File: config.mk
export PLATFORM = ihp-sg13g2
export DESIGN_NAME = game_io_hub_flat
export DESIGN_NICKNAME = d
export VERILOG_FILES = /design/src/rtl/game_io_hub_if.sv /design/src/rtl/game_io_hub.sv /design/src/flat_wrapper.sv
export SDC_FILE = /design/constraint.sdc
export NUM_CORES = 1
export LEC_CHECK = 0
export BUFFER_PORTS_ARGS = -buffer_cell sg13g2_buf_4
export CAP_MARGIN = 20
export CORE_UTILIZATION = 25
export DETAILED_ROUTE_END_ITERATION = 10
export SYNTH_ARGS = -nofsm -noshare
export SYNTH_HDL_FRONTEND = slang
export SYNTH_SLANG_ARGS = --single-unit
File: constraint.sdc
create_clock -name clock -period 3.85 [get_ports clock]
set_clock_uncertainty 0.05 [all_clocks]
set_input_delay 0.5775 -clock clock [delete_from_list [all_inputs] [get_ports clock]]
set_output_delay 0.5775 -clock clock [all_outputs]
set_load 0.02 [all_outputs]
File: src/rtl/game_io_hub_if.sv
`default_nettype none
// ============================================================================
//  Module      : game_io_hub_if
//  Description : Data-memory side bus between the processor load/store port
//                and the game I/O hub register window.
//  Revision    : 1.0 - initial release
// ============================================================================
interface game_io_hub_if;
    logic [11:0] addr;
    logic        wren;
    logic        rden;
    logic [31:0] wdata;
    logic [31:0] rdata;
    logic        hit;

    // Processor side drives address/strobes and consumes the read return.
    modport master (
        output addr, wren, rden, wdata,
        input  rdata, hit
    );

    // Peripheral side decodes the access and returns data plus the hit flag.
    modport slave (
        input  addr, wren, rden, wdata,
        output rdata, hit
    );
endinterface
`default_nettype wire

File: src/rtl/game_io_hub.sv
`default_nettype none
// ============================================================================
//  Module      : game_io_hub
//  Description : Memory-mapped game I/O peripheral: free-running LFSR random
//                source, debounced button channels feeding a press-event
//                FIFO, and latched / timed-flash LED drives.
//  Revision    : 1.0 - initial release
// ============================================================================
module game_io_hub #(
    parameter int          NUM_CH          = 4,
    parameter logic [11:0] BASE_ADDR       = 12'd5,
    parameter int          DEBOUNCE_CYCLES = 16,
    parameter int          FIFO_DEPTH      = 4,
    parameter int          FLASH_CYCLES    = 8,
    parameter logic [31:0] LFSR_SEED       = 32'hACE1_0001
) (
    input  logic              clock,
    input  logic              reset,
    game_io_hub_if.slave      bus,
    input  logic [NUM_CH-1:0] buttons,
    output logic [NUM_CH-1:0] leds
);

    // Galois taps 32,22,2,1 for a right-shifting register.
    localparam logic [31:0] c_lfsr_mask = 32'h8020_0003;

    localparam logic [1:0] c_off_random = 2'd0;
    localparam logic [1:0] c_off_led    = 2'd1;
    localparam logic [1:0] c_off_event  = 2'd2;
    localparam logic [1:0] c_off_status = 2'd3;

    localparam int c_db_w = $clog2(DEBOUNCE_CYCLES + 1);
    localparam logic [c_db_w-1:0] c_db_last = c_db_w'(DEBOUNCE_CYCLES - 1);
    localparam logic [c_db_w-1:0] c_db_one  = c_db_w'(1);

    localparam int c_fl_w = $clog2(FLASH_CYCLES + 1);
    localparam logic [c_fl_w-1:0] c_fl_load = c_fl_w'(FLASH_CYCLES);
    localparam logic [c_fl_w-1:0] c_fl_one  = c_fl_w'(1);

    localparam int c_aw = (FIFO_DEPTH > 1) ? $clog2(FIFO_DEPTH) : 1;
    localparam logic [c_aw-1:0] c_ptr_one  = c_aw'(1);
    localparam logic [c_aw:0]   c_cnt_one  = (c_aw + 1)'(1);
    localparam logic [c_aw:0]   c_cnt_full = (c_aw + 1)'(FIFO_DEPTH);
    localparam logic [4:0]      c_num_ch5  = 5'(NUM_CH);

    // ------------------------------------------------------------------
    // Address decode and access strobes
    // ------------------------------------------------------------------
    logic [12:0] w_addr_ext;
    logic        w_hit;
    logic [1:0]  w_offset;
    logic        w_wr_random;
    logic        w_wr_led;
    logic        w_rd_event;
    logic        w_rd_status;
    logic [4:0]  w_led_ch;
    logic        w_led_on;
    logic        w_led_timed;

    assign w_addr_ext  = {1'b0, bus.addr};
    assign w_hit       = (w_addr_ext >= {1'b0, BASE_ADDR}) &&
                         (w_addr_ext <= ({1'b0, BASE_ADDR} + 13'd3));
    // Only the low two bits of (addr - BASE_ADDR) matter inside the window.
    assign w_offset    = bus.addr[1:0] - BASE_ADDR[1:0];
    assign w_wr_random = bus.wren && w_hit && (w_offset == c_off_random);
    assign w_wr_led    = bus.wren && w_hit && (w_offset == c_off_led);
    assign w_rd_event  = bus.rden && w_hit && (w_offset == c_off_event);
    assign w_rd_status = bus.rden && w_hit && (w_offset == c_off_status);
    assign w_led_ch    = bus.wdata[5:1];
    assign w_led_on    = bus.wdata[0];
    assign w_led_timed = bus.wdata[8];

    // ------------------------------------------------------------------
    // LFSR random source
    // ------------------------------------------------------------------
    logic [31:0] lfsr_q, lfsr_d;

    // Advance one Galois step, unless a nonzero reseed is written this cycle.
    always_comb begin
        lfsr_d = {1'b0, lfsr_q[31:1]} ^ (lfsr_q[0] ? c_lfsr_mask : 32'h0);
        if (w_wr_random && (bus.wdata != 32'h0)) begin
            lfsr_d = bus.wdata;
        end
    end

    // ------------------------------------------------------------------
    // Per-channel button debounce and LED drive
    // ------------------------------------------------------------------
    logic [NUM_CH-1:0] w_rise;

    generate
        for (genvar i = 0; i < NUM_CH; i++) begin : g_ch
            logic              sync1_q;
            logic              sync2_q;
            logic              db_q, db_d;
            logic [c_db_w-1:0] cnt_q, cnt_d;
            logic              led_q, led_d;
            logic [c_fl_w-1:0] timer_q, timer_d;
            logic              w_led_sel;

            // Out-of-range channel numbers never match any channel.
            assign w_led_sel = w_wr_led && (w_led_ch == 5'(i));

            // Count consecutive cycles of disagreement; toggle once it has held long enough.
            always_comb begin
                db_d  = db_q;
                cnt_d = '0;
                if (sync2_q != db_q) begin
                    if (cnt_q == c_db_last) begin
                        db_d  = ~db_q;
                        cnt_d = '0;
                    end else begin
                        cnt_d = cnt_q + c_db_one;
                    end
                end
            end

            // LED latch / timed flash; a write always overrides a running timer.
            always_comb begin
                led_d   = led_q;
                timer_d = timer_q;
                if (w_led_sel) begin
                    if (w_led_timed && w_led_on) begin
                        led_d   = 1'b1;
                        timer_d = c_fl_load;
                    end else begin
                        led_d   = w_led_on;
                        timer_d = '0;
                    end
                end else if (timer_q != '0) begin
                    timer_d = timer_q - c_fl_one;
                    if (timer_q == c_fl_one) begin
                        led_d = 1'b0;
                    end
                end
            end

            // Channel state registers.
            always_ff @(posedge clock or negedge reset) begin
                if (!reset) begin
                    sync1_q <= 1'b0;
                    sync2_q <= 1'b0;
                    db_q    <= 1'b0;
                    cnt_q   <= '0;
                    led_q   <= 1'b0;
                    timer_q <= '0;
                end else begin
                    sync1_q <= buttons[i];
                    sync2_q <= sync1_q;
                    db_q    <= db_d;
                    cnt_q   <= cnt_d;
                    led_q   <= led_d;
                    timer_q <= timer_d;
                end
            end

            assign w_rise[i] = db_d & ~db_q;
            assign leds[i]   = led_q;
        end
    endgenerate

    // ------------------------------------------------------------------
    // Pending presses and event FIFO
    // ------------------------------------------------------------------
    logic [NUM_CH-1:0] pending_q, pending_d;
    logic [NUM_CH-1:0] w_push_sel;
    logic [4:0]        w_push_idx;
    logic [4:0]        fifo_q [FIFO_DEPTH];
    logic [4:0]        fifo_d [FIFO_DEPTH];
    logic [c_aw-1:0]   wr_ptr_q, wr_ptr_d;
    logic [c_aw-1:0]   rd_ptr_q, rd_ptr_d;
    logic [c_aw:0]     count_q, count_d;
    logic              ovf_q, ovf_d;
    logic              w_empty;
    logic              w_full;
    logic              w_push_req;
    logic              w_pop;
    logic              w_push;
    logic              w_drop;

    // Lowest-index pending channel wins the single push slot.
    always_comb begin
        w_push_idx = 5'd0;
        for (int k = NUM_CH - 1; k >= 0; k--) begin
            if (pending_q[k]) begin
                w_push_idx = 5'(k);
            end
        end
    end

    assign w_push_sel = pending_q & (~pending_q + NUM_CH'(1));
    assign pending_d  = (pending_q & ~w_push_sel) | w_rise;

    assign w_empty    = (count_q == '0);
    assign w_full     = (count_q == c_cnt_full);
    assign w_push_req = |pending_q;
    assign w_pop      = w_rd_event && !w_empty;
    // A same-cycle pop frees the slot, so a full FIFO can still accept.
    assign w_push     = w_push_req && (!w_full || w_pop);
    assign w_drop     = w_push_req && w_full && !w_pop;
    // A drop in the same cycle as a STATUS read keeps the flag set.
    assign ovf_d      = (ovf_q && !w_rd_status) || w_drop;

    // FIFO storage, pointers and occupancy.
    always_comb begin
        fifo_d   = fifo_q;
        wr_ptr_d = wr_ptr_q;
        rd_ptr_d = rd_ptr_q;
        count_d  = count_q;
        if (w_push) begin
            fifo_d[wr_ptr_q] = w_push_idx;
            wr_ptr_d         = wr_ptr_q + c_ptr_one;
        end
        if (w_pop) begin
            rd_ptr_d = rd_ptr_q + c_ptr_one;
        end
        if (w_push && !w_pop) begin
            count_d = count_q + c_cnt_one;
        end else if (w_pop && !w_push) begin
            count_d = count_q - c_cnt_one;
        end
    end

    // Shared state registers.
    always_ff @(posedge clock or negedge reset) begin
        if (!reset) begin
            lfsr_q    <= LFSR_SEED;
            pending_q <= '0;
            wr_ptr_q  <= '0;
            rd_ptr_q  <= '0;
            count_q   <= '0;
            ovf_q     <= 1'b0;
            for (int k = 0; k < FIFO_DEPTH; k++) begin
                fifo_q[k] <= 5'd0;
            end
        end else begin
            lfsr_q    <= lfsr_d;
            pending_q <= pending_d;
            wr_ptr_q  <= wr_ptr_d;
            rd_ptr_q  <= rd_ptr_d;
            count_q   <= count_d;
            ovf_q     <= ovf_d;
            fifo_q    <= fifo_d;
        end
    end

    // ------------------------------------------------------------------
    // Read return
    // ------------------------------------------------------------------
    logic [31:0] w_rdata;
    logic [4:0]  w_count5;

    assign w_count5 = 5'(count_q);

    // Combinational read mux; zero outside the window and for write-only LED.
    always_comb begin
        w_rdata = 32'h0;
        if (w_hit) begin
            case (w_offset)
                c_off_random: w_rdata = lfsr_q;
                c_off_event: begin
                    if (!w_empty) begin
                        w_rdata = {1'b1, 26'h0, fifo_q[rd_ptr_q]};
                    end
                end
                c_off_status: w_rdata = {11'h0, c_num_ch5, 3'h0, w_count5,
                                         5'h0, ovf_q, w_full, w_empty};
                default: w_rdata = 32'h0;
            endcase
        end
    end

    assign bus.rdata = w_rdata;
    assign bus.hit   = w_hit;

endmodule
`default_nettype wire

File: src/flat_wrapper.sv
// flat-port wrapper written by rule: the top's interface ports become plain ports
module game_io_hub_flat 
#(
    parameter int          NUM_CH          = 4,
    parameter logic [11:0] BASE_ADDR       = 12'd5,
    parameter int          DEBOUNCE_CYCLES = 16,
    parameter int          FIFO_DEPTH      = 4,
    parameter int          FLASH_CYCLES    = 8,
    parameter logic [31:0] LFSR_SEED       = 32'hACE1_0001
)
  (clock, reset, buttons, leds, bus_addr, bus_wren, bus_rden, bus_wdata, bus_rdata, bus_hit);
  game_io_hub_if bus_i ();
  input  logic clock;
  input  logic reset;
  input  logic [NUM_CH-1:0] buttons;
  output logic [NUM_CH-1:0] leds;
  input wire logic [$bits(bus_i.addr)-1:0] bus_addr;
  input wire logic [$bits(bus_i.wren)-1:0] bus_wren;
  input wire logic [$bits(bus_i.rden)-1:0] bus_rden;
  input wire logic [$bits(bus_i.wdata)-1:0] bus_wdata;
  output wire logic [$bits(bus_i.rdata)-1:0] bus_rdata;
  output wire logic [$bits(bus_i.hit)-1:0] bus_hit;
  assign bus_i.addr = bus_addr;
  assign bus_i.wren = bus_wren;
  assign bus_i.rden = bus_rden;
  assign bus_i.wdata = bus_wdata;
  assign bus_rdata = bus_i.rdata;
  assign bus_hit = bus_i.hit;
  game_io_hub #(.NUM_CH(NUM_CH), .BASE_ADDR(BASE_ADDR), .DEBOUNCE_CYCLES(DEBOUNCE_CYCLES), .FIFO_DEPTH(FIFO_DEPTH), .FLASH_CYCLES(FLASH_CYCLES), .LFSR_SEED(LFSR_SEED)) u_core (.clock(clock), .reset(reset), .bus(bus_i), .buttons(buttons), .leds(leds));
endmodule
==> results of run 1 <==
## worst reg2reg max path: cells and delay by family, from the launching register on
family | cells | stage delay, ns
and+or+nand+nor | 2 | 0.52
DFF | 1 | 0.23
AOI/OAI and AO/OA | 1 | 0.16
buffers and inverters | 1 | 0.14
xor gates and xnor gates | 1 | 0.12
## path summary, 6_finish.rpt
path	to	slack [ns]	cells past startpoint
worst max-delay path	bus_rdata[13]	1.23	9
worst min-delay path	u_core.g_ch[0].sync2_q	0.14	0
worst max register to register	u_core.count_q[2]	2.52	5
worst min register to register	u_core.g_ch[0].sync2_q	0.14	0
max in group asynchronous	u_core.g_ch[1].timer_q[2]	2.55	4
min in group asynchronous	u_core.g_ch[3].sync2_q	0.43	1
## metrics by stage
stage	instances	instance area (um^2)	util	power [uW]	hold slack [ns]
6_report	575	10940	0.3045	2927	0.1421
3_3_place_gp	550	10150	0.2825	1999	0.1339
2_1_floorplan	464	9094	-	1900	0.1336
4_1_cts	575	10940	0.3045	2949	0.1425
3_5_place_dp	550	10150	0.2825	1999	0.1342
5_1_grt	575	10940	0.3045	3023	0.1436
## final cells by class
class / instances / area, um^2 / share of cell area
clock inverter: 8 / 43.55 / 0.003980
sequential: 104 / 5095 / 0.4657
inverter: 41 / 223.2 / 0.02040
clock buffer: 17 / 749.3 / 0.06849
multi-input combinational: 293 / 3378 / 0.3088
timing repair buffer: 112 / 1452 / 0.1327
## layer usage
metal   global-route usage  wire, um
Metal2              0.1169      9418
Metal3             0.06358      6418
Metal4            0.001375       365
Metal5                   0         0
## kinds of logic after synthesis
kind of cell	Yosys count
buf+inv	67
simple gates	167
flops	104
mux	51
compound gates	49
xor+xnor	26
## Yosys cell counts (9+ instances only)
cell type    n
xor2_1       9
nand2_1     21
nor4_2       9
nor2_1      47
buf_1       14
mux2_1      49
a21oi_1     15
a22oi_1      9
inv_1       41
and2_1      19
xnor2_1     17
nor3_1      20
o21ai_1     24
nor2b_1     10
dfrbpq_1   104
## sequential cells by signal (all words and copies together), names as in the netlist, 3 cells and up
signal and count:
u_core.fifo_q 8, u_core.lfsr_q 32, u_core.g_ch.sync1_q 4, u_core.g_ch.db_q 4, u_core.g_ch.timer_q 16, u_core.g_ch.sync2_q 4
u_core.g_ch.led_q 4, u_core.pending_q 4, u_core.count_q 3, u_core.g_ch.cnt_q 20
## power groups by stage
stage | registers, uW | clock network (uW) | logic (uW)
2_1_floorplan | 1760 | 0 | 144
3_3_place_gp | 1790 | 0 | 209
3_5_place_dp | 1790 | 0 | 211
4_1_cts | 1770 | 961 | 213
5_1_grt | 1790 | 1000 | 235
6_report | 1770 | 944 | 210
==> impl_metrics.tcl, run 1 <==
set metrics [dict create \
    synth.avg_cell_area_um2 19.60 \
    period_needed_ns 2.620 \
    grt_overflow 0 \
    vias 3466 \
    synth_nets 516 \
    postRouteWirelength_mm 16.20 \
    critPathCaptureType "output port" \
    ioPinCount 89 \
    clock_path_buffers 2 \
    antenna_found_initial 0 \
    crit_start "bus_addr[7]" \
    grt_pass1_vias 3640 \
    p_int_uw 2463 \
    cts_setup_buffers 0 \
    worstSetupPathType "in2out" \
    grt_use_total 0.04397 \
    yosys.cell_types.count 32 \
    numCtsBuffers 17 \
    antenna_cells 0 \
    relSlewSlack 0.8469 \
    die_w_um 225.7 \
    r2r-start "u_core.pending_q[1]" \
    gp_congestion 0.4887 \
    final_common_cell "dfrbpq_1" \
    fp.coreArea_um2 35930 \
    fillers 2316 \
    hp-start "u_core.g_ch[0].sync1_q" \
    ys_warn_count 1 \
    cts.sinks 104 \
    cp_top_family "buffers and inverters" \
    grt_max_degree 17 \
    ys_top_cells_by_area "dfrbpq_1 56%, mux2_1 9.8%, nor2_1 3.8%, xnor2_1 2.7%, inv_1 2.5%" \
    drv_fanout 1 \
    drv_slew 0 \
    synth-simple-area-share 0.1728 \
    cp_data_arrival_time_ns 1.99 \
    critPathMaxStageDelay_ns 0.28 \
    violations "fanout limit" \
    route.detailed.drc 0 \
    worst_pin_slew_ns 0.3840 \
    max_freq_mhz 381.7 \
    power_frac_seq 0.606 \
    hold_viol 0 \
    finalWorstSetupSlack_ns 1.230 \
    grt_setup_unrepaired "false" \
    synth.area.mux_share 0.1061 \
    netlist_instances 464 \
    postRouteAntennaNets 0 \
    synth-compound-area-share 0.05104 \
    rows 50 \
    synth_comb_area_leader "simple AND/OR/NAND/NOR gates" \
    total_leakage_power_uw 1.638 \
    die-area_um2 50950 \
    worst_path_most_repeated_cell "buf_1" \
    period_share 0.6804 \
    setup_tns_ns 0 \
    post-place-ws_ns 1.209 \
    area_growth_pct 20.31 \
    comb_power_share 0.072 \
    ys_seq_elements 104 \
    dpl.hpwl_mm 13.09 \
    cp.required_ns 3.22 \
    cp_num_buf_inv 5 \
    nets 621 \
    clk_pin_slew_ns 0.03 \
    cts-htree-levels 4 \
    ctsHoldBuffers 0 \
    synth_area_um2 9094 \
    setup_viol 0 \
    drt-pass1-iter-count 4 \
    cts-resized-gates 0 \
    cts_tree "built" \
    die_y_um 225.7 \
    drtIter0Drc 166 \
    power_density_nw_per_um2 267.6 \
    p_switching_uw 463.1 \
    min_path_type "reg2reg" \
    crit_path_start_kind "input port" \
    cp_slowest_cell "nor4_2" \
    synth_top_area_cell "dfrbpq_1" \
    clock_tree.root_cell "buf_8" \
    initial_core_util 0.2531 \
    synth_top_area_share 0.5603 \
    mostFrequentLayoutCells "104 x dfrbpq_1, 88 x buf_4, 49 x inv_1, 49 x mux2_1, 47 x nor2_1" \
    tap_cells 0 \
    yosys_most_used_dff "dfrbpq_1" \
    path_cells "buf_4 -> nor4_2 -> nand2_2 -> buf_1 -> nor4_2 -> buf_1 -> buf_1 -> and2_1 -> buf_4" \
    cap_violations 0 \
    p_sw_frac 0.1582 \
    cp_max_fo 8 \
    synthXorXnorAreaFrac 0.04150 \
    via_per_inst 6.028 \
    grt_pass1_wl_mm 25.01 \
    post_drt_wl_per_cell_um 28.18 \
    irDropWorstVdd_v 0.002374 \
    yosysSeqAreaShare 0.5603 \
    clk_latency_ns 0.31 \
    pwr-share-clk 0.322 \
    status "complete, but fails checks" \
    numPortBuffers 88 \
    final_layout_size_suffix_gt1_frac 0.2017 \
]
No activity file was read; power rests on OpenSTA's default activity.
==> inputs of run 2 (changes only) <==
==> constraint.sdc (replaced) <==
create_clock -name clock -period 2.2 [get_ports clock]
set_clock_uncertainty 0.05 [all_clocks]
set_input_delay 0.33 -clock clock [delete_from_list [all_inputs] [get_ports clock]]
set_output_delay 0.33 -clock clock [all_outputs]
set_load 0.02 [all_outputs]
==> run 2 against run 1 <==
  * The run still ends with fanout limit unresolved
  * Register-to-register slack worse by 1.7 ns
  * Design area up 0.33%
  * Critical path depth unchanged
  * Die area unchanged
  * Combinational power up 76%
  * Sequential cell count unchanged
  * First-iteration DRC count down 9.6%
  * Largest power group unchanged
==> impl_metrics.tcl, run 2 (synthesized netlist as in run 1, its figures left out) <==
set metrics [dict create \
    status "complete, but fails checks" \
    violations "fanout limit" \
    via_per_inst 6.048 \
    postRouteAntennaNets 0 \
    irDropWorstVdd_v 0.002696 \
    r2r-start "u_core.pending_q[1]" \
    gp_congestion 0.4894 \
    post_drt_wl_per_cell_um 28.27 \
    reg_top3 "u_core.lfsr_q (32), u_core.g_ch.cnt_q (20), u_core.g_ch.timer_q (16)" \
    ctsHoldBuffers 0 \
    rows 50 \
    regArea_um2 5095 \
    drtIter0Drc 150 \
    crit_path_start_kind "input port" \
    die_y_um 225.7 \
    critPathCaptureType "output port" \
    cp_data_arrival_time_ns 1.53 \
    tap_cells 0 \
    min_to "u_core.g_ch[0].sync1_q" \
    cts_tree "built" \
    min_path_type "in2reg" \
    mostFrequentLayoutCells "104 x dfrbpq_1, 88 x buf_4, 49 x inv_1, 49 x mux2_1, 47 x nor2_1" \
    cp_max_fo 8 \
    setup_viol 0 \
    r2r-end "u_core.count_q[2]" \
    cap_violations 0 \
    cp.required_ns 1.82 \
    cts-htree-levels 4 \
    drv_slew 0 \
    clk_latency_ns 0.30 \
    fillers 2323 \
    clock_tree.root_cell "buf_8" \
    period_needed_ns 1.911 \
    total_leakage_power_uw 1.633 \
    reg2reg_depth 5 \
    clk_pin_slew_ns 0.03 \
    final_common_cell "dfrbpq_1" \
    cts.sinks 104 \
    hp-start "buttons[0]" \
    antenna_cells 0 \
    nets 626 \
    numPortBuffers 88 \
    reg2reg_slack_ns 0.85 \
    multi_input_area_um2 3378 \
    vias 3508 \
    placed_area_um2 10180 \
    final_layout_size_suffix_gt1_frac 0.2000 \
    power_density_nw_per_um2 466.6 \
    numCtsBuffers 17 \
    finish.instance_area_um2 10980 \
    worst_pin_slew_ns 0.3604 \
    grt_pass1_vias 3643 \
    clock_path_buffers 2 \
    area_growth_pct 20.71 \
    route.detailed.drc 0 \
    worstSetupPathType "in2out" \
    regMostFlops "u_core.lfsr_q" \
    grt_setup_unrepaired "false" \
    setup_tns_ns 0 \
    min_path_cells 1 \
    max_freq_mhz 523.2 \
    cts-resized-gates 0 \
    drt-pass1-iter-count 4 \
    grt_overflow 0 \
    routed-wl-metal3_mm 6.595 \
    largest_reg_flops 32 \
    ioPinCount 89 \
    initial_core_util 0.2531 \
    period_share 0.8688 \
    postRouteWirelength_mm 16.39 \
    fp.coreArea_um2 35930 \
    drv_fanout 1 \
    die-area_um2 50950 \
    grt_max_degree 17 \
    wirelength_metal2_mm 9.477 \
    metal4_wirelength_um 321 \
    cts_setup_buffers 0 \
    grt_use_total 0.04411 \
    relSlewSlack 0.8563 \
    dpl.hpwl_mm 13.23 \
    grt_pass1_wl_mm 25.27 \
    antenna_found_initial 0 \
    hold_viol 0 \
    die_w_um 225.7 \
]
==> run 2: cell types whose count changed in the layout (fill, tap and decap cells not counted), sizes merged <==
cell | previous run | this run
buf | 129 | 134
==> run 2: area by class of cell <==
class / count / share of cell area
Inverter: 41 / 0.02033
Timing Repair Buffer: 117 / 0.1355
Sequential cell: 104 / 0.4641
Clock inverter: 8 / 0.003967
Multi-Input combinational cell: 293 / 0.3078
Clock buffer: 17 / 0.06826
==> run 2: report_power, final <==
part	switching [uW]	total (uW)	internal, uW
registers	124	3100	2980
logic	139	369	230
clock network	547	1650	1100
==> run 2: worst max-delay path, stage by stage <==
cell,delay [ns]
buf_4,0.08
nor2_1,0.10
mux2_1,0.24
or2_1,0.19
inv_1,0.07
nand2_1,0.16
buf_1,0.16
nor2_1,0.08
buf_4,0.12
==> run 2: per-stage QoR <==
stage	util	hold WS, ns	setup slack (ns)	instances	power (uW)
finish	0.3056	0.07133	0.2886	580	5122
global route	0.3056	0.04859	0.1389	580	5284
CTS	0.3056	0.05662	0.2697	580	5162
detailed placement	0.2835	0.1342	0.2712	555	3499
global placement	0.2835	0.1346	0.3041	555	3495
floorplan	-	0.1336	0.4743	464	3324
==> run 2: per-layer routing <==
layer | share of wire | vias to the layer above | GRT usage
Metal1 | - | 1866 | -
Metal2 | 0.58 | 1589 | 0.1189
Metal3 | 0.40 | 53 | 0.06358
Metal4 | 0.020 | 0 | 0
Metal5 | 0 | - | 0
==> run 2: worst max-delay path by stage <==
stage,slack [ns],cells after the start,end,from
final,0.29,9,bus_rdata[23],bus_addr[1]
after global routing,0.14,9,bus_rdata[23],bus_addr[0]
after CTS,0.27,9,bus_rdata[23],bus_addr[7]
after detailed placement,0.27,9,bus_rdata[23],bus_addr[7]
after global placement,0.30,9,bus_rdata[26],bus_addr[7]
after floorplan,0.47,9,bus_rdata[17],bus_addr[0]
